This design was run with modified .lib files in place of the original ASAP7 PDK's. Gate delays, capacitances and power were changed (see the excerpt below), so these are not the results of the original ASAP7. The PDK's .lef, .gds and wire RC files are unchanged.

===== src/rtl/mkio_pkg.sv =====
// rtl/mkio_pkg.sv - shared constants and types for the MKIO receive writer
// Command-word field positions, FSM encodings, error causes and reserved addresses.
package mkio_pkg;

   localparam logic [1:0] ST_IDLE = 2'd0;
   localparam logic [1:0] ST_RECV = 2'd1;
   localparam logic [1:0] ST_DONE = 2'd2;

   typedef enum logic [1:0] {
      ERR_NONE   = 2'd0,
      ERR_PARITY = 2'd1,
      ERR_SYNC   = 2'd2,
      ERR_GAP    = 2'd3
   } err_code_t;

   localparam int CMD_RTA_LSB = 11;
   localparam int CMD_TR_BIT  = 10;
   localparam int CMD_SA_LSB  = 5;
   localparam int CMD_WC_LSB  = 0;

   localparam logic [4:0] BCAST_ADDR = 5'd31;
   localparam logic [4:0] MODE_SA_LO = 5'd0;
   localparam logic [4:0] MODE_SA_HI = 5'd31;

   // A word-count field of zero encodes a full 32-word message.
   function automatic logic [5:0] wc_to_count(input logic [4:0] wc);
      return (wc == 5'd0) ? 6'd32 : {1'b0, wc};
   endfunction

endpackage


===== src/rtl/mkio_rx_writer_if.sv =====
// rtl/mkio_rx_writer_if.sv - decoder word stream and buffer-memory write port
// The writer sits on the slave side; the decoder/memory environment on the master side.
interface mkio_rx_writer_if #(
   parameter int DATA_WIDTH = 16,
   parameter int ADDR_WIDTH = 5
);
   logic [15:0]           rx_word;
   logic                  rx_valid;
   logic                  rx_cmd_sync;
   logic                  rx_par_err;
   logic [DATA_WIDTH-1:0] mem_data;
   logic [ADDR_WIDTH-1:0] mem_wraddress;
   logic                  mem_wren;

   modport master (
      output rx_word, rx_valid, rx_cmd_sync, rx_par_err,
      input  mem_data, mem_wraddress, mem_wren
   );

   modport slave (
      input  rx_word, rx_valid, rx_cmd_sync, rx_par_err,
      output mem_data, mem_wraddress, mem_wren
   );
endinterface


===== src/rtl/mkio_gap_timer.sv =====
// rtl/mkio_gap_timer.sv - inter-word gap watchdog for the receive writer
// Loads to GAP_TIMEOUT, counts down on idle cycles, flags expiry at zero.
module mkio_gap_timer #(
   parameter int GAP_TIMEOUT = 1400
) (
   input  logic clk,
   input  logic reset_n,
   input  logic i_load,
   input  logic i_dec,
   output logic o_expired
);
   localparam int W = $clog2(GAP_TIMEOUT + 1);

   logic [W-1:0] r_cnt;

   always_ff @(posedge clk) begin
      if (!reset_n) begin
         r_cnt <= '0;
      end else if (i_load) begin
         r_cnt <= W'(GAP_TIMEOUT);
      end else if (i_dec && (r_cnt != '0)) begin
         r_cnt <= r_cnt - W'(1);
      end
   end

   assign o_expired = (r_cnt == '0);

endmodule


===== src/rtl/mkio_rx_writer.sv =====
// rtl/mkio_rx_writer.sv - MKIO RT receive writer: command filter and buffer writer
// Optional broadcast (RTA 31) acceptance is built when MKIO_BCAST_EN is defined.
module mkio_rx_writer
   import mkio_pkg::*;
#(
   parameter int DATA_WIDTH  = 16,
   parameter int ADDR_WIDTH  = 5,
   parameter int GAP_TIMEOUT = 1400
) (
   input  logic             clk,
   input  logic             reset_n,
   input  logic [4:0]       rt_addr,
   mkio_rx_writer_if.slave  bus,
   output logic             busy,
   output logic [4:0]       msg_subaddr,
   output logic [5:0]       msg_count,
   output logic             msg_bcast,
   output logic             msg_done,
   output logic             tx_req,
   output logic             mode_req,
   output logic             msg_err,
   output logic [1:0]       err_code
);

   logic [1:0]            r_state;
   logic [4:0]            r_index;
   logic [DATA_WIDTH-1:0] r_mem_data;
   logic [ADDR_WIDTH-1:0] r_mem_wraddress;
   logic                  r_mem_wren;
   logic [4:0]            r_msg_subaddr;
   logic [5:0]            r_msg_count;
   logic                  r_msg_done;
   logic                  r_tx_req;
   logic                  r_mode_req;
   logic                  r_msg_err;
   err_code_t             r_err_code;

   logic [4:0] w_rta;
   logic [4:0] w_sa;
   logic [4:0] w_wc;
   logic       w_tr;
   logic       w_own;
   logic       w_bcast;
   logic       w_cmd_ok;
   logic       w_is_mode;
   logic       w_mode_acc;
   logic       w_tx_acc;
   logic       w_rx_acc;
   logic       w_latch;
   logic       w_cmd_strobe;
   logic       w_data_strobe;
   logic       w_clean_data;
   logic       w_last;
   logic       w_timer_load;
   logic       w_timer_dec;
   logic       w_timer_expired;

   assign w_rta = bus.rx_word[CMD_RTA_LSB +: 5];
   assign w_tr  = bus.rx_word[CMD_TR_BIT];
   assign w_sa  = bus.rx_word[CMD_SA_LSB +: 5];
   assign w_wc  = bus.rx_word[CMD_WC_LSB +: 5];

   // An own address of 31 would alias broadcast, so it never matches here.
   assign w_own = (w_rta == rt_addr) && (rt_addr != BCAST_ADDR);

`ifdef MKIO_BCAST_EN
   logic r_msg_bcast;

   assign w_bcast = (w_rta == BCAST_ADDR);

   always_ff @(posedge clk) begin
      if (!reset_n) begin
         r_msg_bcast <= 1'b0;
      end else if (w_latch) begin
         r_msg_bcast <= w_bcast;
      end
   end

   assign msg_bcast = r_msg_bcast;
`else
   assign w_bcast   = 1'b0;
   assign msg_bcast = 1'b0;
`endif

   assign w_cmd_strobe  = bus.rx_valid & bus.rx_cmd_sync;
   assign w_data_strobe = bus.rx_valid & ~bus.rx_cmd_sync;
   assign w_cmd_ok      = w_cmd_strobe & ~bus.rx_par_err & (w_own | w_bcast);
   assign w_is_mode     = (w_sa == MODE_SA_LO) || (w_sa == MODE_SA_HI);
   assign w_mode_acc    = w_cmd_ok & w_is_mode;
   // Broadcast transmit has no single responder and is dropped.
   assign w_tx_acc      = w_cmd_ok & ~w_is_mode & w_tr & w_own;
   assign w_rx_acc      = w_cmd_ok & ~w_is_mode & ~w_tr;
   assign w_latch       = w_mode_acc | w_tx_acc | w_rx_acc;

   assign w_clean_data  = w_data_strobe & ~bus.rx_par_err & (r_state == ST_RECV);
   assign w_last        = ({1'b0, r_index} == (r_msg_count - 6'd1));
   assign w_timer_load  = w_rx_acc | w_clean_data;
   assign w_timer_dec   = (r_state == ST_RECV) & ~bus.rx_valid;

   mkio_gap_timer #(
      .GAP_TIMEOUT (GAP_TIMEOUT)
   ) u_gap_timer (
      .clk       (clk),
      .reset_n   (reset_n),
      .i_load    (w_timer_load),
      .i_dec     (w_timer_dec),
      .o_expired (w_timer_expired)
   );

   always_ff @(posedge clk) begin
      if (!reset_n) begin
         r_state         <= ST_IDLE;
         r_index         <= '0;
         r_mem_data      <= '0;
         r_mem_wraddress <= '0;
         r_mem_wren      <= 1'b0;
         r_msg_subaddr   <= '0;
         r_msg_count     <= '0;
         r_msg_done      <= 1'b0;
         r_tx_req        <= 1'b0;
         r_mode_req      <= 1'b0;
         r_msg_err       <= 1'b0;
         r_err_code      <= ERR_NONE;
      end else begin
         r_mem_wren <= 1'b0;
         r_msg_done <= 1'b0;
         r_msg_err  <= 1'b0;
         r_tx_req   <= w_tx_acc;
         r_mode_req <= w_mode_acc;

         if (w_latch) begin
            r_msg_subaddr <= w_sa;
            r_msg_count   <= wc_to_count(w_wc);
         end

         case (r_state)
            ST_RECV: begin
               // A command mid-message aborts it and is itself evaluated as a new command.
               if (w_cmd_strobe) begin
                  r_msg_err  <= 1'b1;
                  r_err_code <= ERR_SYNC;
                  r_index    <= '0;
                  r_state    <= w_rx_acc ? ST_RECV : ST_IDLE;
               end else if (w_data_strobe && bus.rx_par_err) begin
                  r_msg_err  <= 1'b1;
                  r_err_code <= ERR_PARITY;
                  r_state    <= ST_IDLE;
               end else if (w_clean_data) begin
                  r_mem_wren      <= 1'b1;
                  r_mem_data      <= DATA_WIDTH'(bus.rx_word);
                  r_mem_wraddress <= ADDR_WIDTH'(r_index);
                  r_index         <= r_index + 5'd1;
                  if (w_last) begin
                     r_state <= ST_DONE;
                  end
               end else if (w_timer_expired) begin
                  r_msg_err  <= 1'b1;
                  r_err_code <= ERR_GAP;
                  r_state    <= ST_IDLE;
               end
            end
            ST_DONE: begin
               r_msg_done <= 1'b1;
               r_index    <= '0;
               r_state    <= w_rx_acc ? ST_RECV : ST_IDLE;
            end
            default: begin
               if (w_rx_acc) begin
                  r_index <= '0;
                  r_state <= ST_RECV;
               end
            end
         endcase
      end
   end

   assign bus.mem_data      = r_mem_data;
   assign bus.mem_wraddress = r_mem_wraddress;
   assign bus.mem_wren      = r_mem_wren;
   assign busy              = (r_state != ST_IDLE);
   assign msg_subaddr       = r_msg_subaddr;
   assign msg_count         = r_msg_count;
   assign msg_done          = r_msg_done;
   assign tx_req            = r_tx_req;
   assign mode_req          = r_mode_req;
   assign msg_err           = r_msg_err;
   assign err_code          = r_err_code;

endmodule


===== src/flat_wrapper.sv =====
// flat-port wrapper written by rule: the top's interface ports become plain ports
module mkio_rx_writer_flat import mkio_pkg::*;
#(
   parameter int DATA_WIDTH  = 16,
   parameter int ADDR_WIDTH  = 5,
   parameter int GAP_TIMEOUT = 1400
)
  (clk, reset_n, rt_addr, busy, msg_subaddr, msg_count, msg_bcast, msg_done, tx_req, mode_req, msg_err, err_code, bus_rx_word, bus_rx_valid, bus_rx_cmd_sync, bus_rx_par_err, bus_mem_data, bus_mem_wraddress, bus_mem_wren);
  mkio_rx_writer_if #(.DATA_WIDTH(DATA_WIDTH), .ADDR_WIDTH(ADDR_WIDTH)) bus_i ();
  input  logic clk;
  input  logic reset_n;
  input  logic [4:0] rt_addr;
  output logic busy;
  output logic [4:0] msg_subaddr;
  output logic [5:0] msg_count;
  output logic msg_bcast;
  output logic msg_done;
  output logic tx_req;
  output logic mode_req;
  output logic msg_err;
  output logic [1:0] err_code;
  input wire logic [$bits(bus_i.rx_word)-1:0] bus_rx_word;
  input wire logic [$bits(bus_i.rx_valid)-1:0] bus_rx_valid;
  input wire logic [$bits(bus_i.rx_cmd_sync)-1:0] bus_rx_cmd_sync;
  input wire logic [$bits(bus_i.rx_par_err)-1:0] bus_rx_par_err;
  output wire logic [$bits(bus_i.mem_data)-1:0] bus_mem_data;
  output wire logic [$bits(bus_i.mem_wraddress)-1:0] bus_mem_wraddress;
  output wire logic [$bits(bus_i.mem_wren)-1:0] bus_mem_wren;
  assign bus_i.rx_word = bus_rx_word;
  assign bus_i.rx_valid = bus_rx_valid;
  assign bus_i.rx_cmd_sync = bus_rx_cmd_sync;
  assign bus_i.rx_par_err = bus_rx_par_err;
  assign bus_mem_data = bus_i.mem_data;
  assign bus_mem_wraddress = bus_i.mem_wraddress;
  assign bus_mem_wren = bus_i.mem_wren;
  mkio_rx_writer #(.DATA_WIDTH(DATA_WIDTH), .ADDR_WIDTH(ADDR_WIDTH), .GAP_TIMEOUT(GAP_TIMEOUT)) u_core (.clk(clk), .reset_n(reset_n), .rt_addr(rt_addr), .bus(bus_i), .busy(busy), .msg_subaddr(msg_subaddr), .msg_count(msg_count), .msg_bcast(msg_bcast), .msg_done(msg_done), .tx_req(tx_req), .mode_req(mode_req), .msg_err(msg_err), .err_code(err_code));
endmodule

===== config.mk =====
export PLATFORM = asap7
export DESIGN_NAME = mkio_rx_writer_flat
export DESIGN_NICKNAME = d
export VERILOG_FILES = /design/src/rtl/mkio_pkg.sv /design/src/rtl/mkio_rx_writer_if.sv /design/src/rtl/mkio_gap_timer.sv /design/src/rtl/mkio_rx_writer.sv /design/src/flat_wrapper.sv
export SDC_FILE = /design/constraint.sdc
export NUM_CORES = 1
export LEC_CHECK = 0
export BC_NLDM_LIB_FILES = /design/modified/asap7sc7p5t_AO_RVT_FF_nldm_211120.lib /design/modified/asap7sc7p5t_INVBUF_RVT_FF_nldm_220122.lib /design/modified/asap7sc7p5t_OA_RVT_FF_nldm_211120.lib /design/modified/asap7sc7p5t_SIMPLE_RVT_FF_nldm_211120.lib /design/modified/asap7sc7p5t_SEQ_RVT_FF_nldm_220123.lib
export BUFFER_PORTS_ARGS = -buffer_cell BUFx2_ASAP7_75t_R
export CAP_MARGIN = 5
export CELL_PAD_IN_SITES_DETAIL_PLACEMENT = 1
export CELL_PAD_IN_SITES_GLOBAL_PLACEMENT = 2
export CORE_ASPECT_RATIO = 1.2
export CORE_MARGIN = 1
export CORE_UTILIZATION = 35
export CORNER = BC
export DETAILED_ROUTE_END_ITERATION = 8
export GPL_TIMING_DRIVEN = 0
export PLACE_DENSITY_LB_ADDON = 0.3
export SLEW_MARGIN = 20
export SYNTH_ARGS = -nofsm -noshare
export SYNTH_HDL_FRONTEND = slang
export SYNTH_SLANG_ARGS = --single-unit

===== constraint.sdc =====
# times in ps, capacitances in fF
create_clock -name clk -period 200 [get_ports clk]
set_input_delay 30 -clock clk [delete_from_list [all_inputs] [get_ports clk]]
set_output_delay 30 -clock clk [all_outputs]
set_load 2 [all_outputs]

===== asap7_excerpts/config.mk =====
# Some lines of asap7/config.mk
# The design's config.mk overrides what is set with ?=.
export DONT_USE_CELLS          = *x1p*_ASAP7* *xp*_ASAP7*
export DONT_USE_CELLS          += SDF* ICG*
export PLACE_DENSITY ?= 0.60
export MIN_ROUTING_LAYER       ?= M2
export MIN_CLK_ROUTING_LAYER   ?= M4
export MAX_ROUTING_LAYER       ?= M7

===== asap7_excerpts/tech.lef =====
# Some lines of asap7/lef/asap7_tech_1x_201209.lef
LAYER M1
  TYPE ROUTING ;
  DIRECTION VERTICAL ;
  PITCH 0.036 ;
  WIDTH 0.018 ;
END M1
LAYER M2
  TYPE ROUTING ;
  DIRECTION HORIZONTAL ;
  WIDTH 0.018 ;
  PITCH 0.045 0.036 ;
END M2
LAYER M3
  TYPE ROUTING ;
  DIRECTION VERTICAL ;
  PITCH 0.036 ;
  WIDTH 0.018 ;
END M3
LAYER M4
  TYPE ROUTING ;
  DIRECTION HORIZONTAL ;
  PITCH 0.048 ;
  WIDTH 0.024 ;
END M4
LAYER M5
  TYPE ROUTING ;
  DIRECTION VERTICAL ;
  PITCH 0.048 ;
  WIDTH 0.024 ;
END M5
LAYER M6
  TYPE ROUTING ;
  DIRECTION HORIZONTAL ;
  PITCH 0.064 ;
  WIDTH 0.032 ;
END M6
LAYER M7
  TYPE ROUTING ;
  DIRECTION VERTICAL ;
  PITCH 0.064 ;
  WIDTH 0.032 ;
  TYPE ROUTING ;
  DIRECTION VERTICAL ;
END M7
# Some lines of asap7/lef/asap7sc7p5t_28_R_1x_220121a.lef
SITE asap7sc7p5t
  CLASS CORE ;
  SIZE 0.054 BY 0.270 ;
END asap7sc7p5t

===== asap7_excerpts/setRC.tcl =====
# Some lines of asap7/setRC.tcl
# Resistance in kohm and capacitance in fF, per um of wire. Final timing uses extracted values instead.
set_layer_rc -layer M2 -resistance 4.62311E-02 -capacitance 1.84542E-01
set_layer_rc -layer M3 -resistance 3.63251E-02 -capacitance 1.53955E-01
set_layer_rc -layer M4 -resistance 2.03083E-02 -capacitance 1.89434E-01
set_layer_rc -layer M5 -resistance 1.93005E-02 -capacitance 1.71593E-01
set_layer_rc -layer M6 -resistance 1.18619E-02 -capacitance 1.76146E-01
set_layer_rc -layer M7 -resistance 1.25311E-02 -capacitance 1.47030E-01
set_wire_rc -signal -resistance 3.23151E-02 -capacitance 1.73323E-01
set_wire_rc -clock -resistance 5.13971E-02 -capacitance 1.44549E-01

===== asap7_excerpts/modified/cells.lib =====
/* Modified .lib (not the original ASAP7 values) */
/* An excerpt, not the whole library; the values are the modified ones that the flow read. It holds,
   for a selection of cell families, the type with the most total area after synthesis of the first
   run. Some cells of the worst setup path after layout of the first run are included. Delay tables
   are given for some arcs of that path, cut to the rows and columns near its slews and loads. Where
   several tables fit an arc's edges, the slowest sets its delay; tables that set no delay on this
   path are left out. Further tables are examples, with their first few index points only. All files
   have the units and conditions of the first. Other cells, attributes and tables are omitted. */
/* /design/modified/asap7sc7p5t_AO_RVT_FF_nldm_211120.lib (modified) */
library (asap7sc7p5t_AO_RVT_FF_nldm_211120) {
  delay_model : table_lookup;
  capacitive_load_unit (1,ff);
  leakage_power_unit : "1pW";
  time_unit : "1ps";
  voltage_unit : "1V";
  nom_voltage : 0.77;
  lu_table_template (delay_template_7x7_x1) {
    variable_1 : input_net_transition;
    variable_2 : total_output_net_capacitance;
  }
  cell (AO21x1_ASAP7_75t_R) {
    area : 0.08748;
    leakage_power () {
      value : 45.1083;
    }
    pin (Y) {
      direction : output;
      function : "(A1 * A2) + (B)";
      timing () {
        related_pin : "A1";
        timing_sense : positive_unate;
        timing_type : combinational;
        cell_rise (delay_template_7x7_x1) {
          index_1 ("5, 10");
          index_2 ("0.72, 1.44");
          values ( \
            "6.89108, 8.16234", \
            "7.38175, 8.65508" \
          );
        }
      }
    }
    pin (A1) {
      direction : input;
      capacitance : 0.644808;
    }
    pin (A2) {
      direction : input;
      capacitance : 0.65954;
    }
    pin (B) {
      direction : input;
      capacitance : 0.659842;
    }
  }
}
/* /design/modified/asap7sc7p5t_INVBUF_RVT_FF_nldm_220122.lib (modified) */
library (asap7sc7p5t_INVBUF_RVT_FF_nldm_211120) {
  lu_table_template (delay_template_7x7_x1) {
    variable_1 : input_net_transition;
    variable_2 : total_output_net_capacitance;
  }
  cell (BUFx2_ASAP7_75t_R) {
    area : 0.0729;
    leakage_power () {
      value : 100.025;
    }
    pin (Y) {
      direction : output;
      function : "A";
      timing () {
        related_pin : "A";
        timing_sense : positive_unate;
        timing_type : combinational;
        cell_rise (delay_template_7x7_x1) {
          index_1 ("5, 10");
          index_2 ("1.44, 2.88, 5.76");
          values ( \
            "10.6514, 12.571, 15.9749", \
            "11.9312, 13.846, 17.252" \
          );
        }
      }
    }
    pin (A) {
      direction : input;
      capacitance : 0.709762;
    }
  }
  cell (INVx1_ASAP7_75t_R) {
    area : 0.04374;
    leakage_power () {
      value : 24.4622;
    }
    pin (Y) {
      direction : output;
      function : "!A";
      timing () {
        related_pin : "A";
        timing_sense : negative_unate;
        timing_type : combinational;
        cell_rise (delay_template_7x7_x1) {
          index_1 ("5, 10, 20");
          index_2 ("0.72, 1.44");
          values ( \
            "3.34624, 4.6186", \
            "4.2985, 5.70207", \
            "5.64612, 7.51049" \
          );
        }
      }
    }
    pin (A) {
      direction : input;
      capacitance : 0.717902;
    }
  }
}
/* /design/modified/asap7sc7p5t_OA_RVT_FF_nldm_211120.lib (modified) */
library (asap7sc7p5t_OA_RVT_FF_nldm_211120) {
  lu_table_template (delay_template_7x7_x1) {
    variable_1 : input_net_transition;
    variable_2 : total_output_net_capacitance;
  }
  power_lut_template (power_template_7x7_x1) {
    variable_1 : input_transition_time;
    variable_2 : total_output_net_capacitance;
  }
  cell (OA211x2_ASAP7_75t_R) {
    area : 0.11664;
    leakage_power () {
      value : 67.0207;
    }
    pin (Y) {
      direction : output;
      function : "(A1 * B * C) + (A2 * B * C)";
      internal_power () {
        related_pin : "C";
        when : "(!A1 * A2 * B)";
        rise_power (power_template_7x7_x1) {
          index_1 ("5, 10");
          index_2 ("1.44, 2.88, 5.76");
          values ( \
            "0.341038, 0.349954, 0.363676", \
            "0.337875, 0.346489, 0.36033" \
          );
        }
      }
    }
    pin (A1) {
      direction : input;
      capacitance : 0.643988;
    }
    pin (A2) {
      direction : input;
      capacitance : 0.678799;
    }
    pin (B) {
      direction : input;
      capacitance : 0.52005;
    }
    pin (C) {
      direction : input;
      capacitance : 0.532241;
    }
  }
  cell (OA21x2_ASAP7_75t_R) {
    area : 0.10206;
    pin (Y) {
      direction : output;
      function : "(A1 * B) + (A2 * B)";
      timing () {
        related_pin : "A2";
        timing_sense : positive_unate;
        timing_type : combinational;
        cell_fall (delay_template_7x7_x1) {
          index_1 ("5, 10, 20");
          index_2 ("1.44, 2.88");
          values ( \
            "14.0194, 16.0819", \
            "15.179, 17.1992", \
            "17.6689, 19.6989" \
          );
        }
      }
    }
    pin (A1) {
      direction : input;
      capacitance : 0.735845;
    }
    pin (A2) {
      direction : input;
      capacitance : 0.771703;
    }
    pin (B) {
      direction : input;
      capacitance : 0.757222;
    }
  }
}
/* /design/modified/asap7sc7p5t_SIMPLE_RVT_FF_nldm_211120.lib (modified) */
library (asap7sc7p5t_SIMPLE_RVT_FF_nldm_250407) {
  lu_table_template (delay_template_7x7) {
    variable_1 : input_net_transition;
    variable_2 : total_output_net_capacitance;
  }
  power_lut_template (power_template_7x7) {
    variable_1 : input_transition_time;
    variable_2 : total_output_net_capacitance;
  }
  cell (AND3x1_ASAP7_75t_R) {
    area : 0.08748;
    cell_leakage_power : 70.9305;
    leakage_power () {
      value : 70.9305;
    }
    pin (Y) {
      direction : output;
      function : "(A * B * C)";
    }
    pin (A) {
      direction : input;
      capacitance : 0.895051;
    }
    pin (B) {
      direction : input;
      capacitance : 0.839052;
    }
    pin (C) {
      direction : input;
      capacitance : 0.884221;
    }
  }
  cell (AND5x2_ASAP7_75t_R) {
    area : 0.2916;
    pin (Y) {
      direction : output;
      function : "(A * B * C * D * E)";
      timing () {
        related_pin : "E";
        timing_sense : positive_unate;
        timing_type : combinational;
        cell_rise (delay_template_7x7) {
          index_1 ("5, 10, 20, 40");
          index_2 ("5.76, 11.52, 23.04");
          values ( \
            "21.8992, 27.4421, 37.3059", \
            "22.3977, 27.9428, 37.8002", \
            "23.1496, 28.6944, 38.5582", \
            "24.2246, 29.7798, 39.6583" \
          );
        }
      }
    }
    pin (A) {
      direction : input;
      capacitance : 1.48868;
    }
    pin (B) {
      direction : input;
      capacitance : 1.42288;
    }
    pin (C) {
      direction : input;
      capacitance : 1.46643;
    }
    pin (D) {
      direction : input;
      capacitance : 1.42081;
    }
    pin (E) {
      direction : input;
      capacitance : 1.40476;
    }
  }
  cell (NAND2x1_ASAP7_75t_R) {
    area : 0.08748;
    cell_leakage_power : 82.5158;
    leakage_power () {
      value : 82.5158;
    }
    pin (Y) {
      direction : output;
      function : "(!A) + (!B)";
      timing () {
        related_pin : "A";
        timing_sense : negative_unate;
        timing_type : combinational;
        cell_rise (delay_template_7x7) {
          index_1 ("5, 10");
          index_2 ("0.72, 1.44, 2.88");
          values ( \
            "5.73866, 7.22033, 10.1005", \
            "6.95155, 8.44207, 11.3418" \
          );
        }
      }
    }
    pin (A) {
      direction : input;
      capacitance : 1.42425;
    }
    pin (B) {
      direction : input;
      capacitance : 1.42633;
    }
  }
  cell (NOR2x1_ASAP7_75t_R) {
    area : 0.08748;
    cell_leakage_power : 50.4602;
    leakage_power () {
      value : 50.4602;
    }
    pin (Y) {
      direction : output;
      function : "(!A * !B)";
    }
    pin (A) {
      direction : input;
      capacitance : 1.14391;
    }
    pin (B) {
      direction : input;
      capacitance : 1.1594;
    }
  }
  cell (NOR3x2_ASAP7_75t_R) {
    area : 0.2916;
    pin (Y) {
      direction : output;
      function : "(!A * !B * !C)";
      timing () {
        related_pin : "C";
        timing_sense : negative_unate;
        timing_type : combinational;
        cell_fall (delay_template_7x7) {
          index_1 ("10, 20, 40");
          index_2 ("5.76, 11.52, 23.04");
          values ( \
            "11.8233, 16.8031, 26.5377", \
            "14.0561, 19.0612, 28.8081", \
            "18.1241, 23.5981, 33.411" \
          );
        }
      }
    }
    pin (A) {
      direction : input;
      capacitance : 3.04549;
    }
    pin (B) {
      direction : input;
      capacitance : 2.97721;
    }
    pin (C) {
      direction : input;
      capacitance : 2.76347;
    }
  }
  cell (OR3x1_ASAP7_75t_R) {
    area : 0.08748;
    cell_leakage_power : 61.8857;
    leakage_power () {
      value : 61.8857;
    }
    pin (Y) {
      direction : output;
      function : "(A) + (B) + (C)";
      timing () {
        related_pin : "A";
        timing_sense : positive_unate;
        timing_type : combinational;
        cell_rise (delay_template_7x7) {
          index_1 ("5, 10, 20");
          index_2 ("0.72, 1.44");
          values ( \
            "5.69175, 6.87768", \
            "6.49355, 7.68098", \
            "7.58875, 8.79328" \
          );
        }
      }
      internal_power () {
        related_pin : "C";
        rise_power (power_template_7x7) {
          index_1 ("5, 10");
          index_2 ("0.72, 1.44");
          values ( \
            "0.461545, 0.476649", \
            "0.450055, 0.462065" \
          );
        }
      }
    }
    pin (A) {
      direction : input;
      capacitance : 0.77136;
    }
    pin (B) {
      direction : input;
      capacitance : 0.723561;
    }
    pin (C) {
      direction : input;
      capacitance : 0.762596;
    }
  }
  cell (TIELOx1_ASAP7_75t_R) {
    area : 0.04374;
    cell_leakage_power : 0.959251;
    leakage_power () {
      value : 0.959251;
    }
    pin (L) {
      direction : output;
      function : "0";
    }
  }
  cell (XNOR2x1_ASAP7_75t_R) {
    area : 0.17496;
    pin (Y) {
      direction : output;
      function : "(A * B) + (!A * !B)";
      timing () {
        related_pin : "B";
        timing_sense : positive_unate;
        timing_type : combinational;
        when : "A";
        cell_fall (delay_template_7x7) {
          index_1 ("5, 10, 20");
          index_2 ("0.72, 1.44");
          values ( \
            "12.7984, 14.541", \
            "14.4769, 16.2106", \
            "17.4439, 19.1772" \
          );
        }
      }
    }
    pin (A) {
      direction : input;
      capacitance : 1.69803;
    }
    pin (B) {
      direction : input;
      capacitance : 1.71623;
    }
  }
  cell (XNOR2x2_ASAP7_75t_R) {
    area : 0.16038;
    cell_leakage_power : 101.881;
    leakage_power () {
      value : 101.881;
    }
    pin (Y) {
      direction : output;
      function : "(A * B) + (!A * !B)";
    }
    pin (A) {
      direction : input;
      capacitance : 1.09306;
    }
    pin (B) {
      direction : input;
      capacitance : 1.02448;
    }
  }
}
/* /design/modified/asap7sc7p5t_SEQ_RVT_FF_nldm_220123.lib (modified) */
library (asap7sc7p5t_SEQ_RVT_FF_nldm_220123) {
  lu_table_template (delay_template_7x7) {
    variable_1 : input_net_transition;
    variable_2 : total_output_net_capacitance;
  }
  power_lut_template (passive_power_template_7x1) {
    variable_1 : input_transition_time;
  }
  cell (DFFHQNx1_ASAP7_75t_R) {
    area : 0.2916;
    leakage_power () {
      value : 120.558;
    }
    pin (QN) {
      direction : output;
      function : "IQN";
      timing () {
        related_pin : "CLK";
        timing_sense : non_unate;
        timing_type : rising_edge;
        cell_rise (delay_template_7x7) {
          index_1 ("10, 20, 40");
          index_2 ("5.76, 11.52");
          values ( \
            "39.907, 51.8855", \
            "41.8416, 53.8094", \
            "44.6233, 56.5909" \
          );
        }
      }
    }
    pin (CLK) {
      direction : input;
      capacitance : 0.668173;
      internal_power () {
        when : "(!D * !QN)";
        fall_power (passive_power_template_7x1) {
          index_1 ("5, 10");
          values ( \
            "0.664244, 0.658882" \
          );
        }
      }
    }
    pin (D) {
      direction : input;
      capacitance : 0.795328;
    }
    ff (IQN,IQNN) {
      clocked_on : "CLK";
      next_state : "!D";
    }
  }
}

# results with the modified .lib
Word-level counts from Yosys, hierarchy flattened
Index checks and enable logic that the tools add are counted.
- bitwise gates (word level): 24
- $add $sub $neg: 3
- muxes and demuxes: 26
- reductions and logical operators: 19
- equality and inequality tests: 11
- operator list (kind ; count):
    11-bit 2-to-1 mux ; 2
    2-bit 2-to-1 mux ; 10
    5-bit 2-to-1 mux ; 4
    1-bit AND ; 12
    11-bit zero test ; 1
    11-bit nonzero test ; 1
    11-bit by 1-bit subtractor with 11-bit output (second input constant) ; 1
    5-bit zero test ; 2
    5-bit one-hot mux with 2 select lines ; 1
    1-bit NOT ; 9
    3-bit AND reduction ; 3
    1-bit 2-to-1 mux ; 7
    5-bit by 6-bit == test with 1-bit output ; 1
    6-bit 2-to-1 mux ; 1
    3-bit by 2-bit inequality test with 1-bit output (second input constant) ; 2
    3-bit nonzero test ; 2
    6-bit by 1-bit subtractor with 6-bit output (second input constant) ; 1
    5-bit by 1-bit adder with 5-bit output (second input constant) ; 1
    5-bit == test ; 1
    5-bit == test (second input constant) ; 1
    5-bit by 3-bit inequality test with 1-bit output (second input constant) ; 1
    5-bit by 4-bit inequality test with 1-bit output (second input constant) ; 1
    5-bit inequality test (second input constant) ; 1
    2-bit one-hot mux with 2 select lines ; 1
    11 further kinds ; 16
- bits in registers: 57
- output and inout port bits: 41
- logic and storage cells: 97
- input bits: 26

Longest topological paths before layout
Gate-level depths: netlist of the first run.
- depth after elaboration: 8
- gate-level depth with buffers: 7

By module
Synthesis of the first run repeated with hierarchy kept, for this count alone.
- cells, all modules: 328
- area, all modules: 41.349 um^2
- modules (own cells, without submodules) (module ; instances ; area an instance (um^2) ; seq. area each (um^2) ; cells each):
    mkio_rx_writer ; 1 ; 32.309 ; 13.414 ; 265
    mkio_gap_timer ; 1 ; 9.040 ; 3.208 ; 63

Worst setup path before layout of the first run
No wires, ideal clock.
- kind: register -> register
- start point: reg u_core.u_gap_timer.r_cnt[3]
- end point: reg u_core.u_gap_timer.r_cnt[1]
- cell stages (with the launch flop): 7
- clock period less this slack: 147.7 ps
- buffers on the path: 0
- slack: 52.3 ps
- data arrival time: 136.5 ps
- cell sequence: DFFHQNx1 -> AND5x1 -> AND5x2 -> NOR3x2 -> AND2x2 -> XNOR2x2 -> AND3x1
- word-level cells in the longest chain between the ends: 2
- RTL lines (item ; RTL line ; RTL):
    from (decl) ; mkio_gap_timer.sv:14 ; logic [W-1:0] r_cnt;
    from (signal assigned) ; mkio_gap_timer.sv:20 ; r_cnt <= W'(GAP_TIMEOUT);
    from (signal assigned) ; mkio_gap_timer.sv:22 ; r_cnt <= r_cnt - W'(1);
    11-bit nonzero test ; mkio_gap_timer.sv:21 ; end else if (i_dec && (r_cnt != '0)) begin
    1-bit logical AND ; mkio_gap_timer.sv:21 ;
No other way between the ends.
A chain may end at the register's enable or synchronous reset.

Final worst setup path of the first run
- start point: reg u_core.u_gap_timer.r_cnt[3]
- end point: reg u_core.u_gap_timer.r_cnt[6]
- word-level cells in the longest chain between the ends: 3
- elaborated cells on any way between the ends: 6
- RTL lines (item ; RTL line):
    11-bit by 1-bit subtractor with 11-bit output or 11-bit nonzero test (tied branches) ; mkio_gap_timer.sv:22, mkio_gap_timer.sv:21
    11-bit 2-to-1 mux or 1-bit logical AND (tied branches) ; mkio_gap_timer.sv:21
    11-bit 2-to-1 mux or 2-bit nonzero test (tied branches) ; -
Parallel ways exist; a longest one is shown, timed or not. The select of a mux whose other input is x is not followed.

Cells and area after synthesis of the first run, for the excerpt's cell types
- instances and area (library cell ; count ; area of all instances (um^2)):
    DFFHQNx1 ; 57 ; 16.621
    OA211x2 ; 33 ; 3.849
    OR3x1 ; 40 ; 3.499
    INVx1 ; 63 ; 2.756
    OA21x2 ; 18 ; 1.837
    AND3x1 ; 16 ; 1.400
    XNOR2x2 ; 8 ; 1.283
    BUFx2 ; 17 ; 1.239
    XNOR2x1 ; 5 ; 0.875
    AO21x1 ; 7 ; 0.612
    NOR2x1 ; 6 ; 0.525
    NAND2x1 ; 5 ; 0.437
    AND5x2 ; 1 ; 0.292
    NOR3x2 ; 1 ; 0.292
    TIELOx1 ; 1 ; 0.044
    types not in the excerpt (16) ; 54 ; 6.313
    all cells ; 332 ; 41.874

Slew, load and delay along the final worst setup path of the first run
Extracted parasitics: loads include the wires, and delays are computed at the effective capacitance, not at the whole load.
- kind: register -> register
- launch clock arrival: 39.7 ps
- arcs (library cell ; arc ; edge in and out ; input wire delay (ps) ; input slew (ps) ; fanout ; load capacitance (fF) ; cell delay (ps)):
    DFFHQNx1 ; CLK to QN ; rise to rise ; 0.0 ; 14.6 ; 6 ; 6.41 ; 41.9
    AND5x1 ; E to Y ; rise to rise ; 0.6 ; 35.2 ; 2 ; 2.76 ; 22.8
    AND5x2 ; E to Y ; rise to rise ; 0.5 ; 14.9 ; 3 ; 4.95 ; 21.8
    NOR3x2 ; C to Y ; rise to fall ; 0.5 ; 14.3 ; 10 ; 9.93 ; 15.5
    AND5x1 ; E to Y ; fall to fall ; 2.4 ; 27.2 ; 2 ; 3.07 ; 18.0
    XNOR2x1 ; B to Y ; fall to fall ; 0.3 ; 11.6 ; 1 ; 0.83 ; 15.2
    OA21x2 ; A2 to Y ; fall to fall ; 0.1 ; 10.5 ; 1 ; 0.90 ; 14.5
- data arrival time: 194.0 ps
- data required time: 238.2 ps
- slack: 44.2 ps

# results with the modified .lib
==> results of run 1 <==
## state kept, by name, summed over array words and instances (netlist names)
register,flops
u_core.bus.mem_data,16
u_core.bus.mem_wraddress,5
u_core.bus.mem_wren,1
u_core.err_code,2
u_core.mode_req,1
u_core.msg_count,6
u_core.msg_done,1
u_core.msg_err,1
u_core.msg_subaddr,5
u_core.r_index,5
u_core.r_state,2
u_core.tx_req,1
u_core.u_gap_timer.r_cnt,11
## cells by family after synthesis
group | after synthesis | share of synthesized area
buffers and inverters | 80 | 0.0954
XOR/XNOR | 14 | 0.0554
flip-flops | 57 | 0.397
other | 1 | 0.00104
AND/OR/NAND/NOR | 104 | 0.240
AO/OA/AOI/OAI | 76 | 0.211
## report_power, final
part	internal (mW)	total [mW]	switching, mW
registers	0.392	0.394	0.00110
logic	0.0305	0.0710	0.0405
clock network	0.177	0.375	0.199
## how the worst max path moves through the flow
stage / from / end / slack, ps / cells after the start
4_1_cts: u_core.u_gap_timer.r_cnt[3]$_SDFFE_PN0P_ / u_core.u_gap_timer.r_cnt[6]$_SDFFE_PN0P_ / 46 / 6
6_report: u_core.u_gap_timer.r_cnt[3]$_SDFFE_PN0P_ / u_core.u_gap_timer.r_cnt[6]$_SDFFE_PN0P_ / 44 / 6
3_3_place_gp: bus_rx_valid / u_core.msg_count[4]$_SDFFE_PN0P_ / 36 / 8
3_5_place_dp: bus_rx_valid / u_core.msg_count[4]$_SDFFE_PN0P_ / 35 / 8
2_1_floorplan: u_core.u_gap_timer.r_cnt[3]$_SDFFE_PN0P_ / u_core.u_gap_timer.r_cnt[1]$_SDFFE_PP0P_ / 52 / 6
5_1_grt: u_core.u_gap_timer.r_cnt[3]$_SDFFE_PN0P_ / u_core.u_gap_timer.r_cnt[6]$_SDFFE_PN0P_ / 40 / 6
## cell usage in the layout (no fill, tap or decap), types with 3 or more instances in the layout
| master | synthesis | routed |
|---|---|---|
| AO221x1_ASAP7_75t_R | 4 | 4 |
| BUFx2_ASAP7_75t_R | 17 | 83 |
| NAND2x1_ASAP7_75t_R | 5 | 5 |
| XNOR2x1_ASAP7_75t_R | 5 | 5 |
| AO22x1_ASAP7_75t_R | 4 | 4 |
| OR5x1_ASAP7_75t_R | 3 | 3 |
| AND4x1_ASAP7_75t_R | 9 | 9 |
| OR2x2_ASAP7_75t_R | 4 | 4 |
| AO32x1_ASAP7_75t_R | 3 | 3 |
| OA21x2_ASAP7_75t_R | 18 | 18 |
| AO21x1_ASAP7_75t_R | 7 | 7 |
| XNOR2x2_ASAP7_75t_R | 8 | 8 |
| AND5x1_ASAP7_75t_R | 4 | 4 |
| AND3x1_ASAP7_75t_R | 16 | 16 |
| DFFHQNx1_ASAP7_75t_R | 57 | 57 |
| BUFx4f_ASAP7_75t_R | 0 | 4 |
| INVx1_ASAP7_75t_R | 63 | 63 |
| OR3x1_ASAP7_75t_R | 40 | 40 |
| AND2x2_ASAP7_75t_R | 12 | 12 |
| NOR2x1_ASAP7_75t_R | 6 | 6 |
| OA211x2_ASAP7_75t_R | 33 | 33 |
| BUFx4_ASAP7_75t_R | 0 | 9 |
## layer usage
metal  track usage  wire length (µm)  part of all wire  vias to the layer above
M7               0                 0                 0                        -
M6               0                 0                 0                        0
M5          0.0286                39             0.040                        0
M4          0.0232                63             0.064                       44
M3           0.144               469              0.48                      150
M2           0.159               404              0.41                     1790
M1               -                 -                 -                     1299
## tightest hold or removal path, cell delays in order
cell	delay (ps)
BUFx2_ASAP7_75t_R	9
BUFx2_ASAP7_75t_R	12
AND4x1_ASAP7_75t_R	7
## layout make-up
class / count / area (µm²) / area share
multi-input cells: 194 / 21.2 / 0.418
flip-flops and latches: 57 / 16.6 / 0.327
repair buffers: 66 / 4.81 / 0.0947
inverters: 63 / 2.76 / 0.0542
well taps: 88 / 2.57 / 0.0505
clock buffers: 13 / 1.39 / 0.0273
plain buffers: 17 / 1.24 / 0.0244
clock inverters: 2 / 0.160 / 0.00316
tie cells: 1 / 0.0437 / 0.000861
==> results.md, run 1 <==
- Inserted Clock Buffers: 9
- Minimum period implied by the final worst setup slack: 156 ps
- Total wire length: 978 µm
- Dominant cell by count in the synthesized netlist: INVx1_ASAP7_75t_R
- Final-layout setup total negative slack: 0 ps
- I/O pin count: 67
- Net count reported at finish: 435
- Flip-flop and latch count after synthesis: 57
- Clock tree root driver cell: BUFx4_ASAP7_75t_R
- Number of violations of the max-capacitance limit: 0
- Number of failing hold endpoints at the final stage: 0
- Worst slew margin relative to its limit: 0.880
- Count of standard-cell rows: 44
- Top cells by area in the synthesized netlist: DFFHQNx1_ASAP7_75t_R (40%), OA211x2_ASAP7_75t_R (9.2%), OR3x1_ASAP7_75t_R (8.4%), INVx1_ASAP7_75t_R (6.6%), OA21x2_ASAP7_75t_R (4.4%)
- # diodes: 0
- Number of nets with antenna violations after routing: 0
- Area inside the core boundary: 118 µm²
- Minimum setup slack after placement: 34.9 ps
- Hold path startpoint: bus_rx_word[10]
- Required time of the critical path: 238 ps
- Routability Congestion: 0.531
- Filler cell count in the final layout: 791
- CTS H-Tree Depth: 3
- Global-route wire length before repair: 1560 µm
- Full die area: between 150 and 200 µm²
- Max stage delay on crit path: about 42 ps
- Buffering stage count on the worst path with inverters included: 0
- Placed cell count: 485
- Source of the worst register-to-register timing path: u_core.u_gap_timer.r_cnt[3]$_SDFFE_PN0P_
- DP Wirelength: around 750 µm
- Finished Core Util: 0.430
- Total number of vias: 3283
- Yosys warning total: 1
- Clock latency at the later pin of the worst-skew pair: 40 ps
- Arr. time, crit path: 194 ps
- Highest-delay cell along the critical path: DFFHQNx1_ASAP7_75t_R
- Hold Crit Endpoint: u_core.tx_req$_SDFF_PN0_
- Most frequent cells after synthesis: INVx1_ASAP7_75t_R (63), DFFHQNx1_ASAP7_75t_R (57), OR3x1_ASAP7_75t_R (40)
- Sequential element share of the synthesized area: 0.397
- Critical-path cell list: AND5x1 > AND5x2 > NOR3x2 > AND5x1 > XNOR2x1 > OA21x2
- Startpoint type of the worst setup path: flop
- Worst vdd rail ir drop: 0.00463 V
- Final standard cell count with taps included and fillers excluded: roughly 500
- Maximum buffer depth of the clock tree: 2
- Path type of the worst min-delay path: in2reg
- RSZ-0062 raised after global routing: no
- Synth Cell Area: ~42 µm²
- Synth cell types: 31
- Average cell area after synthesis: 0.126 µm²
- Post-Syn Instances: 332
- Number of buffers inserted by port buffering: 65
- Static leakage: approximately 28 nW
- Final setup skew: roughly 2.4 ps
- Worst Max-Slew Pin Slew: between 30 and 40 ps
- Net Count, Synth: 358
- Area grow syn2layout: 21.3%
- Tcrit/Tclk final: 0.779
- Worst-case hold slack: 9.92 ps
- Worst-case register-to-register setup slack: 44 ps
- Share of final-layout standard cells stronger than drive strength 1: 0.433
- Placed inst area: 49.2 µm²
- Outcome: finished, final reports clean
- Clock-pin slew on the worst setup and hold paths: approximately 15 ps
- Share of the synthesized area in the top cell type: 0.397
- Area of all placed cells without fillers: around 51 µm²
- Number of cells on the worst hold path: 3
- Startpoint-to-endpoint class of the critical path: reg2reg
- Number of cells upsized or downsized after cts: 0
- Yosys top cell by area: DFFHQNx1_ASAP7_75t_R
- Total global-route track usage: 0.0730
- Initial detailed-routing violation count: between 80 and 90
- Total number of clock tree sinks: 57
- Critical register-to-register path endpoint: u_core.u_gap_timer.r_cnt[6]$_SDFFE_PN0P_
- Number of cells on the worst reg-to-reg path: 6
- Post-DR wirelength/cell: 1.95 µm
- Top fanout value on the critical path: 10
- Highest achievable clock rate: 6420 MHz
- Hold-fix buffer count after cts: 1
- Setup violations, final: 0
- DRC violations left: 0
- Clock tree from TritonCTS: built
- Cell type group with the largest total delay on the critical path: simple AND/OR/NAND/NOR gates
- Predominant post-synthesis flop cell: DFFHQNx1_ASAP7_75t_R
- Endpoint class of the critical path: flop
- Final Slew Violations: 0
- Power density over the cells: roughly 17000 nW/µm²
- Height of the die: 14.0 µm
- Starting density of the core: 0.355
- Async S/R FF share, synth: 0
- Final Worst Setup Slack: 44.2 ps
- Number of optimization iterations in the first detailed-route pass: 2
- Vias per cell: 6.55
- Setup repair bufs after CTS: 0
- Number of global-route vias before repair: roughly 3200
- Maximum number of pins on one net before global-route repair: 11
- Total Power Consumption: 0.840 mW
- CP dominant cell by count: AND5x1_ASAP7_75t_R
- Die W: between 10 and 15 µm
- Total overflow reported by the global router: 0
Note: power is estimated with default switching activity, not from simulation.
==> inputs of run 2 (changes only) <==
--- a/config.mk
+++ b/config.mk
@@ -5,6 +5,7 @@
 export SDC_FILE = /design/constraint.sdc
 export NUM_CORES = 1
 export LEC_CHECK = 0
+export ABC_AREA = 1
 export BC_NLDM_LIB_FILES = /design/modified/asap7sc7p5t_AO_RVT_FF_nldm_211120.lib /design/modified/asap7sc7p5t_INVBUF_RVT_FF_nldm_220122.lib /design/modified/asap7sc7p5t_OA_RVT_FF_nldm_211120.lib /design/modified/asap7sc7p5t_SIMPLE_RVT_FF_nldm_211120.lib /design/modified/asap7sc7p5t_SEQ_RVT_FF_nldm_220123.lib
 export BUFFER_PORTS_ARGS = -buffer_cell BUFx2_ASAP7_75t_R
 export CAP_MARGIN = 5
@@ -12,7 +13,7 @@
 export CELL_PAD_IN_SITES_GLOBAL_PLACEMENT = 2
 export CORE_ASPECT_RATIO = 1.2
 export CORE_MARGIN = 1
-export CORE_UTILIZATION = 35
+export CORE_UTILIZATION = 32
 export CORNER = BC
 export DETAILED_ROUTE_END_ITERATION = 8
 export GPL_TIMING_DRIVEN = 0
==> constraint.sdc (replaced) <==
# times in ps, capacitances in fF
create_clock -name clk -period 140 [get_ports clk]
set_input_delay 21 -clock clk [delete_from_list [all_inputs] [get_ports clk]]
set_output_delay 21 -clock clk [all_outputs]
set_load 2 [all_outputs]
# results with the modified .lib
==> results.md, run 2 <==
- Sequential element share of the synthesized area: 0.377 (was 0.397)
- Number of flip-flops in the largest register: 16 (unchanged)
- Required time of the critical path: 174 ps (was 238 ps)
- Share of final-layout standard cells stronger than drive strength 1: 0.423 (was 0.433)
- Maximum number of pins on one net before global-route repair: 12 (was 11)
- Global-route wire length before repair: 1560 µm (about the same)
- Top fanout value on the critical path: 9 (was 10)
- Total number of vias: 3245 (was 3283)
- Worst-case hold slack: 3.88 ps (was 9.92 ps)
- Number of nets with antenna violations after routing: 0 (unchanged)
- Number of global-route vias before repair: 3429 (was 3212)
- # diodes: 0 (unchanged)
- Clock tree root driver cell: BUFx4_ASAP7_75t_R (unchanged)
- Yosys top cell by area: DFFHQNx1_ASAP7_75t_R (unchanged)
- Number of buffers inserted by port buffering: 64 (was 65)
- Area grow syn2layout: 24.9% (was 21.3%)
- Count of standard-cell rows: 47 (was 44)
- Internal power: 0.877 mW (was 0.600 mW)
- Total number of clock tree sinks: 57 (unchanged)
- Number of violations of the max-capacitance limit: 0 (unchanged)
- DP Wirelength: 730 µm (was 754 µm)
- Synth cell types: 33 (was 31)
- Initial detailed-routing violation count: 41 (was 84)
- Flip-flop and latch count after synthesis: 57 (unchanged)
- Number of optimization iterations in the first detailed-route pass: 3 (was 2)
- Most frequent cells after synthesis: INVx1_ASAP7_75t_R (82), DFFHQNx1_ASAP7_75t_R (57), AOI21x1_ASAP7_75t_R (50) (was INVx1_ASAP7_75t_R (63), DFFHQNx1_ASAP7_75t_R (57), OR3x1_ASAP7_75t_R (40))
- Share of power burned in combinational logic: 0.134 (was 0.085)
- Critical-path cell list: BUFx6f > XOR2x2 > AO31x2 > BUFx3 > AND2x2 > NAND2x1 > AOI21x1 (was AND5x1 > AND5x2 > NOR3x2 > AND5x1 > XNOR2x1 > OA21x2)
- Highest-delay cell along the critical path: DFFHQNx2_ASAP7_75t_R (was DFFHQNx1_ASAP7_75t_R)
- Synth Cell Area: 44.0 µm² (was 41.9 µm²)
- Dominant cell by count in the synthesized netlist: INVx1_ASAP7_75t_R (unchanged)
- I/O pin count: 67 (unchanged)
- Total global-route track usage: 0.0642 (was 0.0730)
- Endpoint class of the critical path: flop (unchanged)
- Net Count, Synth: 393 (was 358)
- Maximum buffer depth of the clock tree: 2 (unchanged)
- Switching portion of total power: 0.329 (was 0.286)
- NetSw: 0.431 mW (was 0.240 mW)
- Clock-pin slew on the worst setup and hold paths: 17 ps (was 15 ps)
- Power density over the cells: 23800 nW/µm² (was 16500 nW/µm²)
- Net count reported at finish: 491 (was 435)
- Total Power Consumption: 1.31 mW (was 0.840 mW)
- Height of the die: 14.9 µm (was 14.0 µm)
- Tcrit/Tclk final: 0.950 (was 0.779)
- Most common library cell in the layout ignoring fill and taps: BUFx2_ASAP7_75t_R (unchanged)
- Minimum period implied by the final worst setup slack: 133 ps (was 156 ps)
- RSZ-0062 raised after global routing: no (unchanged)
- CTS H-Tree Depth: 3 (unchanged)
- Worst Max-Slew Pin Slew: 51.1 ps (was 38.5 ps)
- Final Slew Violations: 0 (unchanged)
- Predominant post-synthesis flop cell: DFFHQNx1_ASAP7_75t_R (unchanged)
- Highest achievable clock rate: 7520 MHz (was 6420 MHz)
- Final setup skew: 2.91 ps (was 2.40 ps)
- Share of the synthesized area in the top cell type: 0.377 (was 0.397)
- Vias per cell: 5.75 (was 6.55)
- DRC violations left: 0 (unchanged)
- Number of failing hold endpoints at the final stage: 0 (unchanged)
- Path type of the worst min-delay path: in2reg (unchanged)
- Routability Congestion: 0.515 (was 0.531)
- Most frequent cells in the layout: BUFx2_ASAP7_75t_R (93), INVx1_ASAP7_75t_R (81), DFFHQNx1_ASAP7_75t_R (54) (was BUFx2_ASAP7_75t_R (83), INVx1_ASAP7_75t_R (63), DFFHQNx1_ASAP7_75t_R (57))
- Clock share of power: 0.425 (was 0.447)
- Startpoint-to-endpoint class of the critical path: reg2reg (unchanged)
- Worst vdd rail ir drop: 0.00839 V (was 0.00463 V)
- Clock latency at the later pin of the worst-skew pair: 41 ps (was 40 ps)
- Async S/R FF share, synth: 0 (unchanged)
- Placed cell count: 525 (was 485)
- Arr. time, crit path: 167 ps (was 194 ps)
- Static leakage: 31.4 nW (was 28.3 nW)
- Finished Core Util: 0.407 (was 0.430)
- Full die area: 189 µm² (was 168 µm²)
- Inserted Clock Buffers: 9 (unchanged)
- Yosys warning total: 1 (unchanged)
- Post-DR wirelength/cell: 1.68 µm (was 1.95 µm)
- Total overflow reported by the global router: 0 (unchanged)
- Max stage delay on crit path: 37 ps (was 42 ps)
- Starting density of the core: 0.326 (was 0.355)
- Total wire length: 946 µm (was 978 µm)
- Clock tree from TritonCTS: built (unchanged)
- Post-Syn Instances: 367 (was 332)
- Average cell area after synthesis: 0.120 µm² (was 0.126 µm²)
- Setup violations, final: 0 (unchanged)
- Power share of the sequential group: 0.441 (was 0.469)
- Final standard cell count with taps included and fillers excluded: 564 (was 501)
- Top cells by area in the synthesized netlist: DFFHQNx1_ASAP7_75t_R (38%), AOI21x1_ASAP7_75t_R (13%), OA21x2_ASAP7_75t_R (9.5%), INVx1_ASAP7_75t_R (8.1%), NOR2x1_ASAP7_75t_R (3.4%) (was DFFHQNx1_ASAP7_75t_R (40%), OA211x2_ASAP7_75t_R (9.2%), OR3x1_ASAP7_75t_R (8.4%), INVx1_ASAP7_75t_R (6.6%), OA21x2_ASAP7_75t_R (4.4%))
- Area inside the core boundary: 135 µm² (was 118 µm²)
- Die W: 12.7 µm (was 12.0 µm)
- Outcome: finished, final reports clean (unchanged)
- Worst slew margin relative to its limit: 0.840 (was 0.880)
- Startpoint type of the worst setup path: flop (unchanged)
[run 2: changes by cell type after synthesis, moves of 5 or more]
cell / previous run / this run
OAI21x1_ASAP7_75t_R: 1 / 11
AOI21x1_ASAP7_75t_R: 2 / 50
NOR2x1_ASAP7_75t_R: 6 / 17
NAND2x1_ASAP7_75t_R: 5 / 14
BUFx2_ASAP7_75t_R: 17 / 12
OA21x2_ASAP7_75t_R: 18 / 41
XNOR2x1_ASAP7_75t_R: 5 / 0
XNOR2x2_ASAP7_75t_R: 8 / 0
INVx1_ASAP7_75t_R: 63 / 82
AND4x1_ASAP7_75t_R: 9 / 2
OR3x1_ASAP7_75t_R: 40 / 2
OA211x2_ASAP7_75t_R: 33 / 1
[run 2: cell families (layout without fill, tap and decap cells)]
family          Yosys count  after routing  synth area share
compound gates          122            123             0.317
buf+inv                 101            203             0.114
simple gates             83             83             0.179
flops                    57             57             0.377
xor+xnor                  3              3            0.0113
other cells               1              1          0.000993
[run 2: cell type report]
| cell class | count | area, µm² |
|---|---|---|
| Multi-Input combinational cell | 209 | 22.5 |
| Sequential cell | 57 | 16.7 |
| Fill cell | 921 | 80.0 |
| Tap cell | 94 | 2.74 |
| Clock buffer | 10 | 1.04 |
| Clock inverter | 6 | 0.598 |
| Inverter | 86 | 3.85 |
| Buffer | 15 | 1.20 |
| Timing Repair Buffer | 86 | 6.40 |
| Tie cell | 1 | 0.0437 |
[run 2: power groups by stage]
stage	sequential, mW	combinational (mW)	clock [mW]
finish	0.577	0.175	0.556
global route	0.577	0.185	0.586
CTS	0.577	0.177	0.565
detailed placement	0.598	0.156	0
global placement	0.598	0.155	0
floorplan	0.597	0.112	0
[run 2: worst paths after layout]
kind | slack [ps] | cells after the start | end | start
worst max-delay path | 7 | 7 | u_core.r_index[3]$_SDFFE_PN0P_ | u_core.r_state[1]$_SDFFE_PN0P_
worst min-delay path | 4 | 3 | u_core.bus.mem_data[9]$_SDFFE_PN0P_ | bus_rx_word[9]
worst max register to register | 7 | 7 | u_core.r_index[3]$_SDFFE_PN0P_ | u_core.r_state[1]$_SDFFE_PN0P_
worst min register to register | 25 | 1 | u_core.msg_count[4]$_SDFFE_PN0P_ | u_core.msg_count[4]$_SDFFE_PN0P_
[run 2: layer usage]
layer	wire length [µm]	track usage	part of all wire	up-vias
M7	0	0	0	-
M6	0	0	0	0
M5	52	0.0322	0.055	0
M4	38	0.0180	0.040	54
M3	478	0.131	0.51	106
M2	377	0.132	0.40	1716
M1	-	-	-	1369
[run 2: worst max-delay path: cells and delay by family, from the launching register on]
kind / cells / cell delay, ps
compound gates: 2 / 14
xor+xnor: 1 / 23
buf+inv: 2 / 30
flops: 1 / 37
simple gates: 2 / 20
[run 2: stage by stage]
| step | setup slack [ps] | TNS [ps] | area, µm² |
|---|---|---|---|
| global route | 1.31 | 0 | 55.0 |
| finish | 6.96 | 0 | 55.0 |
| CTS | 0.732 | 0 | 54.8 |
| global placement | -5.55 | -31.9 | 51.5 |
| floorplan | 3.07 | 0 | 44.0 |
| detailed placement | -5.48 | -33.1 | 51.5 |
[run 2: timing repair]
item                                    CTS  global route
hold endpoints to repair                 28             0
gates resized for setup                   2             2
setup buffers                             4             1
endpoints found under the setup margin    7            16
cloned                                    0             1
pin swaps                                 1             1
hold buffers                             17             0
==> inputs of run 3 (changes only) <==
==> constraint.sdc (replaced) <==
# times in ps, capacitances in fF
create_clock -name clk -period 140 [get_ports clk]
set_input_delay 14 -clock clk [delete_from_list [all_inputs] [get_ports clk]]
set_output_delay 14 -clock clk [all_outputs]
set_load 2 [all_outputs]
# results with the modified .lib
==> results.md, run 3 (same netlist as run 2, synthesis figures left out) <==
- Outcome: finished, final reports clean (unchanged)
- Clock-pin slew on the worst setup and hold paths: 17 ps (about the same)
- Starting density of the core: 0.326 (unchanged)
- NetSw: 0.434 mW (was 0.431 mW)
- Number of global-route vias before repair: 3540 (was 3429)
- I/O pin count: 67 (unchanged)
- Finished Core Util: 0.419 (was 0.407)
- Path type of the worst min-delay path: in2reg (unchanged)
- Top fanout value on the critical path: 9 (unchanged)
- Power share of the sequential group: 0.436 (was 0.441)
- Number of violations of the max-capacitance limit: 0 (unchanged)
- Full die area: 189 µm² (unchanged)
- Maximum buffer depth of the clock tree: 2 (unchanged)
- Number of nets with antenna violations after routing: 0 (unchanged)
- Total number of vias: 3336 (was 3245)
- Worst slew margin relative to its limit: 0.839 (was 0.840)
- Final-layout setup total negative slack: 0 ps (unchanged)
- Final Slew Violations: 0 (unchanged)
- RSZ-0062 raised after global routing: no (unchanged)
- Highest achievable clock rate: 7510 MHz (was 7520 MHz)
- Clock share of power: 0.420 (was 0.425)
- Number of optimization iterations in the first detailed-route pass: 4 (was 3)
- Tcrit/Tclk final: 0.952 (was 0.950)
- Final setup skew: 2.94 ps (was 2.91 ps)
- Most frequent cells in the layout: BUFx2_ASAP7_75t_R (115), INVx1_ASAP7_75t_R (81), DFFHQNx1_ASAP7_75t_R (54) (was BUFx2_ASAP7_75t_R (93), INVx1_ASAP7_75t_R (81), DFFHQNx1_ASAP7_75t_R (54))
- Vias per cell: 5.69 (was 5.75)
- Clock tree root driver cell: BUFx4_ASAP7_75t_R (unchanged)
- Post-DR wirelength/cell: 1.65 µm (was 1.68 µm)
- Minimum period implied by the final worst setup slack: 133 ps (about the same)
- Startpoint-to-endpoint class of the critical path: reg2reg (unchanged)
- Total overflow reported by the global router: 0 (unchanged)
- Required time of the critical path: 174 ps (about the same)
- Setup violations, final: 0 (unchanged)
- Maximum number of pins on one net before global-route repair: 12 (unchanged)
- Clock tree from TritonCTS: built (unchanged)
- Share of final-layout standard cells stronger than drive strength 1: 0.449 (was 0.423)
- Most common library cell in the layout ignoring fill and taps: BUFx2_ASAP7_75t_R (unchanged)
- DP Wirelength: 730 µm (unchanged)
- # diodes: 0 (unchanged)
- Area grow syn2layout: 28.5% (was 24.9%)
- CTS H-Tree Depth: 3 (unchanged)
- Worst Max-Slew Pin Slew: 51.4 ps (was 51.1 ps)
- Switching portion of total power: 0.328 (was 0.329)
- Power density over the cells: 23300 nW/µm² (was 23800 nW/µm²)
- Total number of clock tree sinks: 57 (unchanged)
- Number of flip-flops in the largest register: 16 (unchanged)
- Count of standard-cell rows: 47 (unchanged)
- Worst vdd rail ir drop: 0.00839 V (about the same)
- Initial detailed-routing violation count: 50 (was 41)
- Share of power burned in combinational logic: 0.143 (was 0.134)
- Height of the die: 14.9 µm (unchanged)
- Arr. time, crit path: 167 ps (about the same)
- Static leakage: 32.6 nW (was 31.4 nW)
- Number of buffers inserted by port buffering: 64 (unchanged)
- Number of failing hold endpoints at the final stage: 0 (unchanged)
- DRC violations left: 0 (unchanged)
- Total wire length: 965 µm (was 946 µm)
- Area inside the core boundary: 135 µm² (unchanged)
- Net count reported at finish: 513 (was 491)
- Endpoint class of the critical path: flop (unchanged)
- Internal power: 0.888 mW (was 0.877 mW)
- Startpoint type of the worst setup path: flop (unchanged)
- Routability Congestion: 0.515 (unchanged)
- Clock latency at the later pin of the worst-skew pair: 41 ps (about the same)
- Total global-route track usage: 0.0653 (was 0.0642)
- Inserted Clock Buffers: 9 (unchanged)
- Global-route wire length before repair: 1590 µm (was 1560 µm)
- Die W: 12.7 µm (unchanged)
run 3: cell types whose count changed in the layout (fill, tap and decap cells not counted), sizes merged:
cell and change:
BUF +22
run 3: critical path, cell delays in order, from the launching register on:
cell and delay, ps:
DFFHQNx2_ASAP7_75t_R 37, BUFx6f_ASAP7_75t_R 13, XOR2x2_ASAP7_75t_R 23, AO31x2_ASAP7_75t_R 10, BUFx3_ASAP7_75t_R 17, AND2x2_ASAP7_75t_R 14, NAND2x1_ASAP7_75t_R 6, AOI21x1_ASAP7_75t_R 5
run 3: path summary, 6_finish.rpt:
path                                         start                          endpoint  slack (ps)  depth (start not counted)
setup / recovery    u_core.r_state[1]$_SDFFE_PN0P_    u_core.r_index[3]$_SDFFE_PN0P_           7                          7
hold / removal                      bus_rx_word[5]        u_core.mode_req$_SDFF_PN0_           1                          5
setup reg to reg    u_core.r_state[1]$_SDFFE_PN0P_    u_core.r_index[3]$_SDFFE_PN0P_           7                          7
hold reg to reg   u_core.msg_count[4]$_SDFFE_PN0P_  u_core.msg_count[4]$_SDFFE_PN0P_          25                          1
run 3: metal layers:
| layer | wire (µm) | global-route usage |
|---|---|---|
| M7 | 0 | 0 |
| M6 | 0 | 0 |
| M5 | 53 | 0.0326 |
| M4 | 35 | 0.0178 |
| M3 | 489 | 0.135 |
| M2 | 386 | 0.133 |
run 3: power groups by stage:
stage | registers [mW] | clock network [mW] | logic (mW)
6_report | 0.577 | 0.555 | 0.189
5_1_grt | 0.577 | 0.586 | 0.199
4_1_cts | 0.577 | 0.565 | 0.190
3_5_place_dp | 0.598 | 0 | 0.156
3_3_place_gp | 0.598 | 0 | 0.155
2_1_floorplan | 0.597 | 0 | 0.112
run 3: timing repair:
action	CTS	global route
hold buffers	38	1
setup endpoints to repair	7	16
pin swaps	1	1
resized for setup	2	2
gates cloned	0	1
setup buffers	4	1
hold endpoints to repair	33	1
run 3: layout make-up:
class | count | area [µm²]
clock buffers | 10 | 1.04
multi-input cells | 209 | 22.5
well taps | 94 | 2.74
inverters | 86 | 3.85
flip-flops and latches | 57 | 16.7
repair buffers | 108 | 8.00
clock inverters | 6 | 0.598
fillers | 946 | 78.4
tie cells | 1 | 0.0437
plain buffers | 15 | 1.20
run 3: stage by stage:
step / setup WS (ps) / instances / hold WS [ps] / area (µm²) / total power [mW]
after floorplan: 3.07 / 367 / 13.0 / 44.0 / 0.709
after global placement: -5.55 / 525 / 25.1 / 51.5 / 0.753
after detailed placement: -5.48 / 525 / 25.3 / 51.5 / 0.754
after CTS: 0.732 / 583 / 0.0400 / 56.3 / 1.33
after global routing: 1.31 / 586 / 0.00799 / 56.6 / 1.36
final: 6.79 / 586 / 1.36 / 56.6 / 1.32
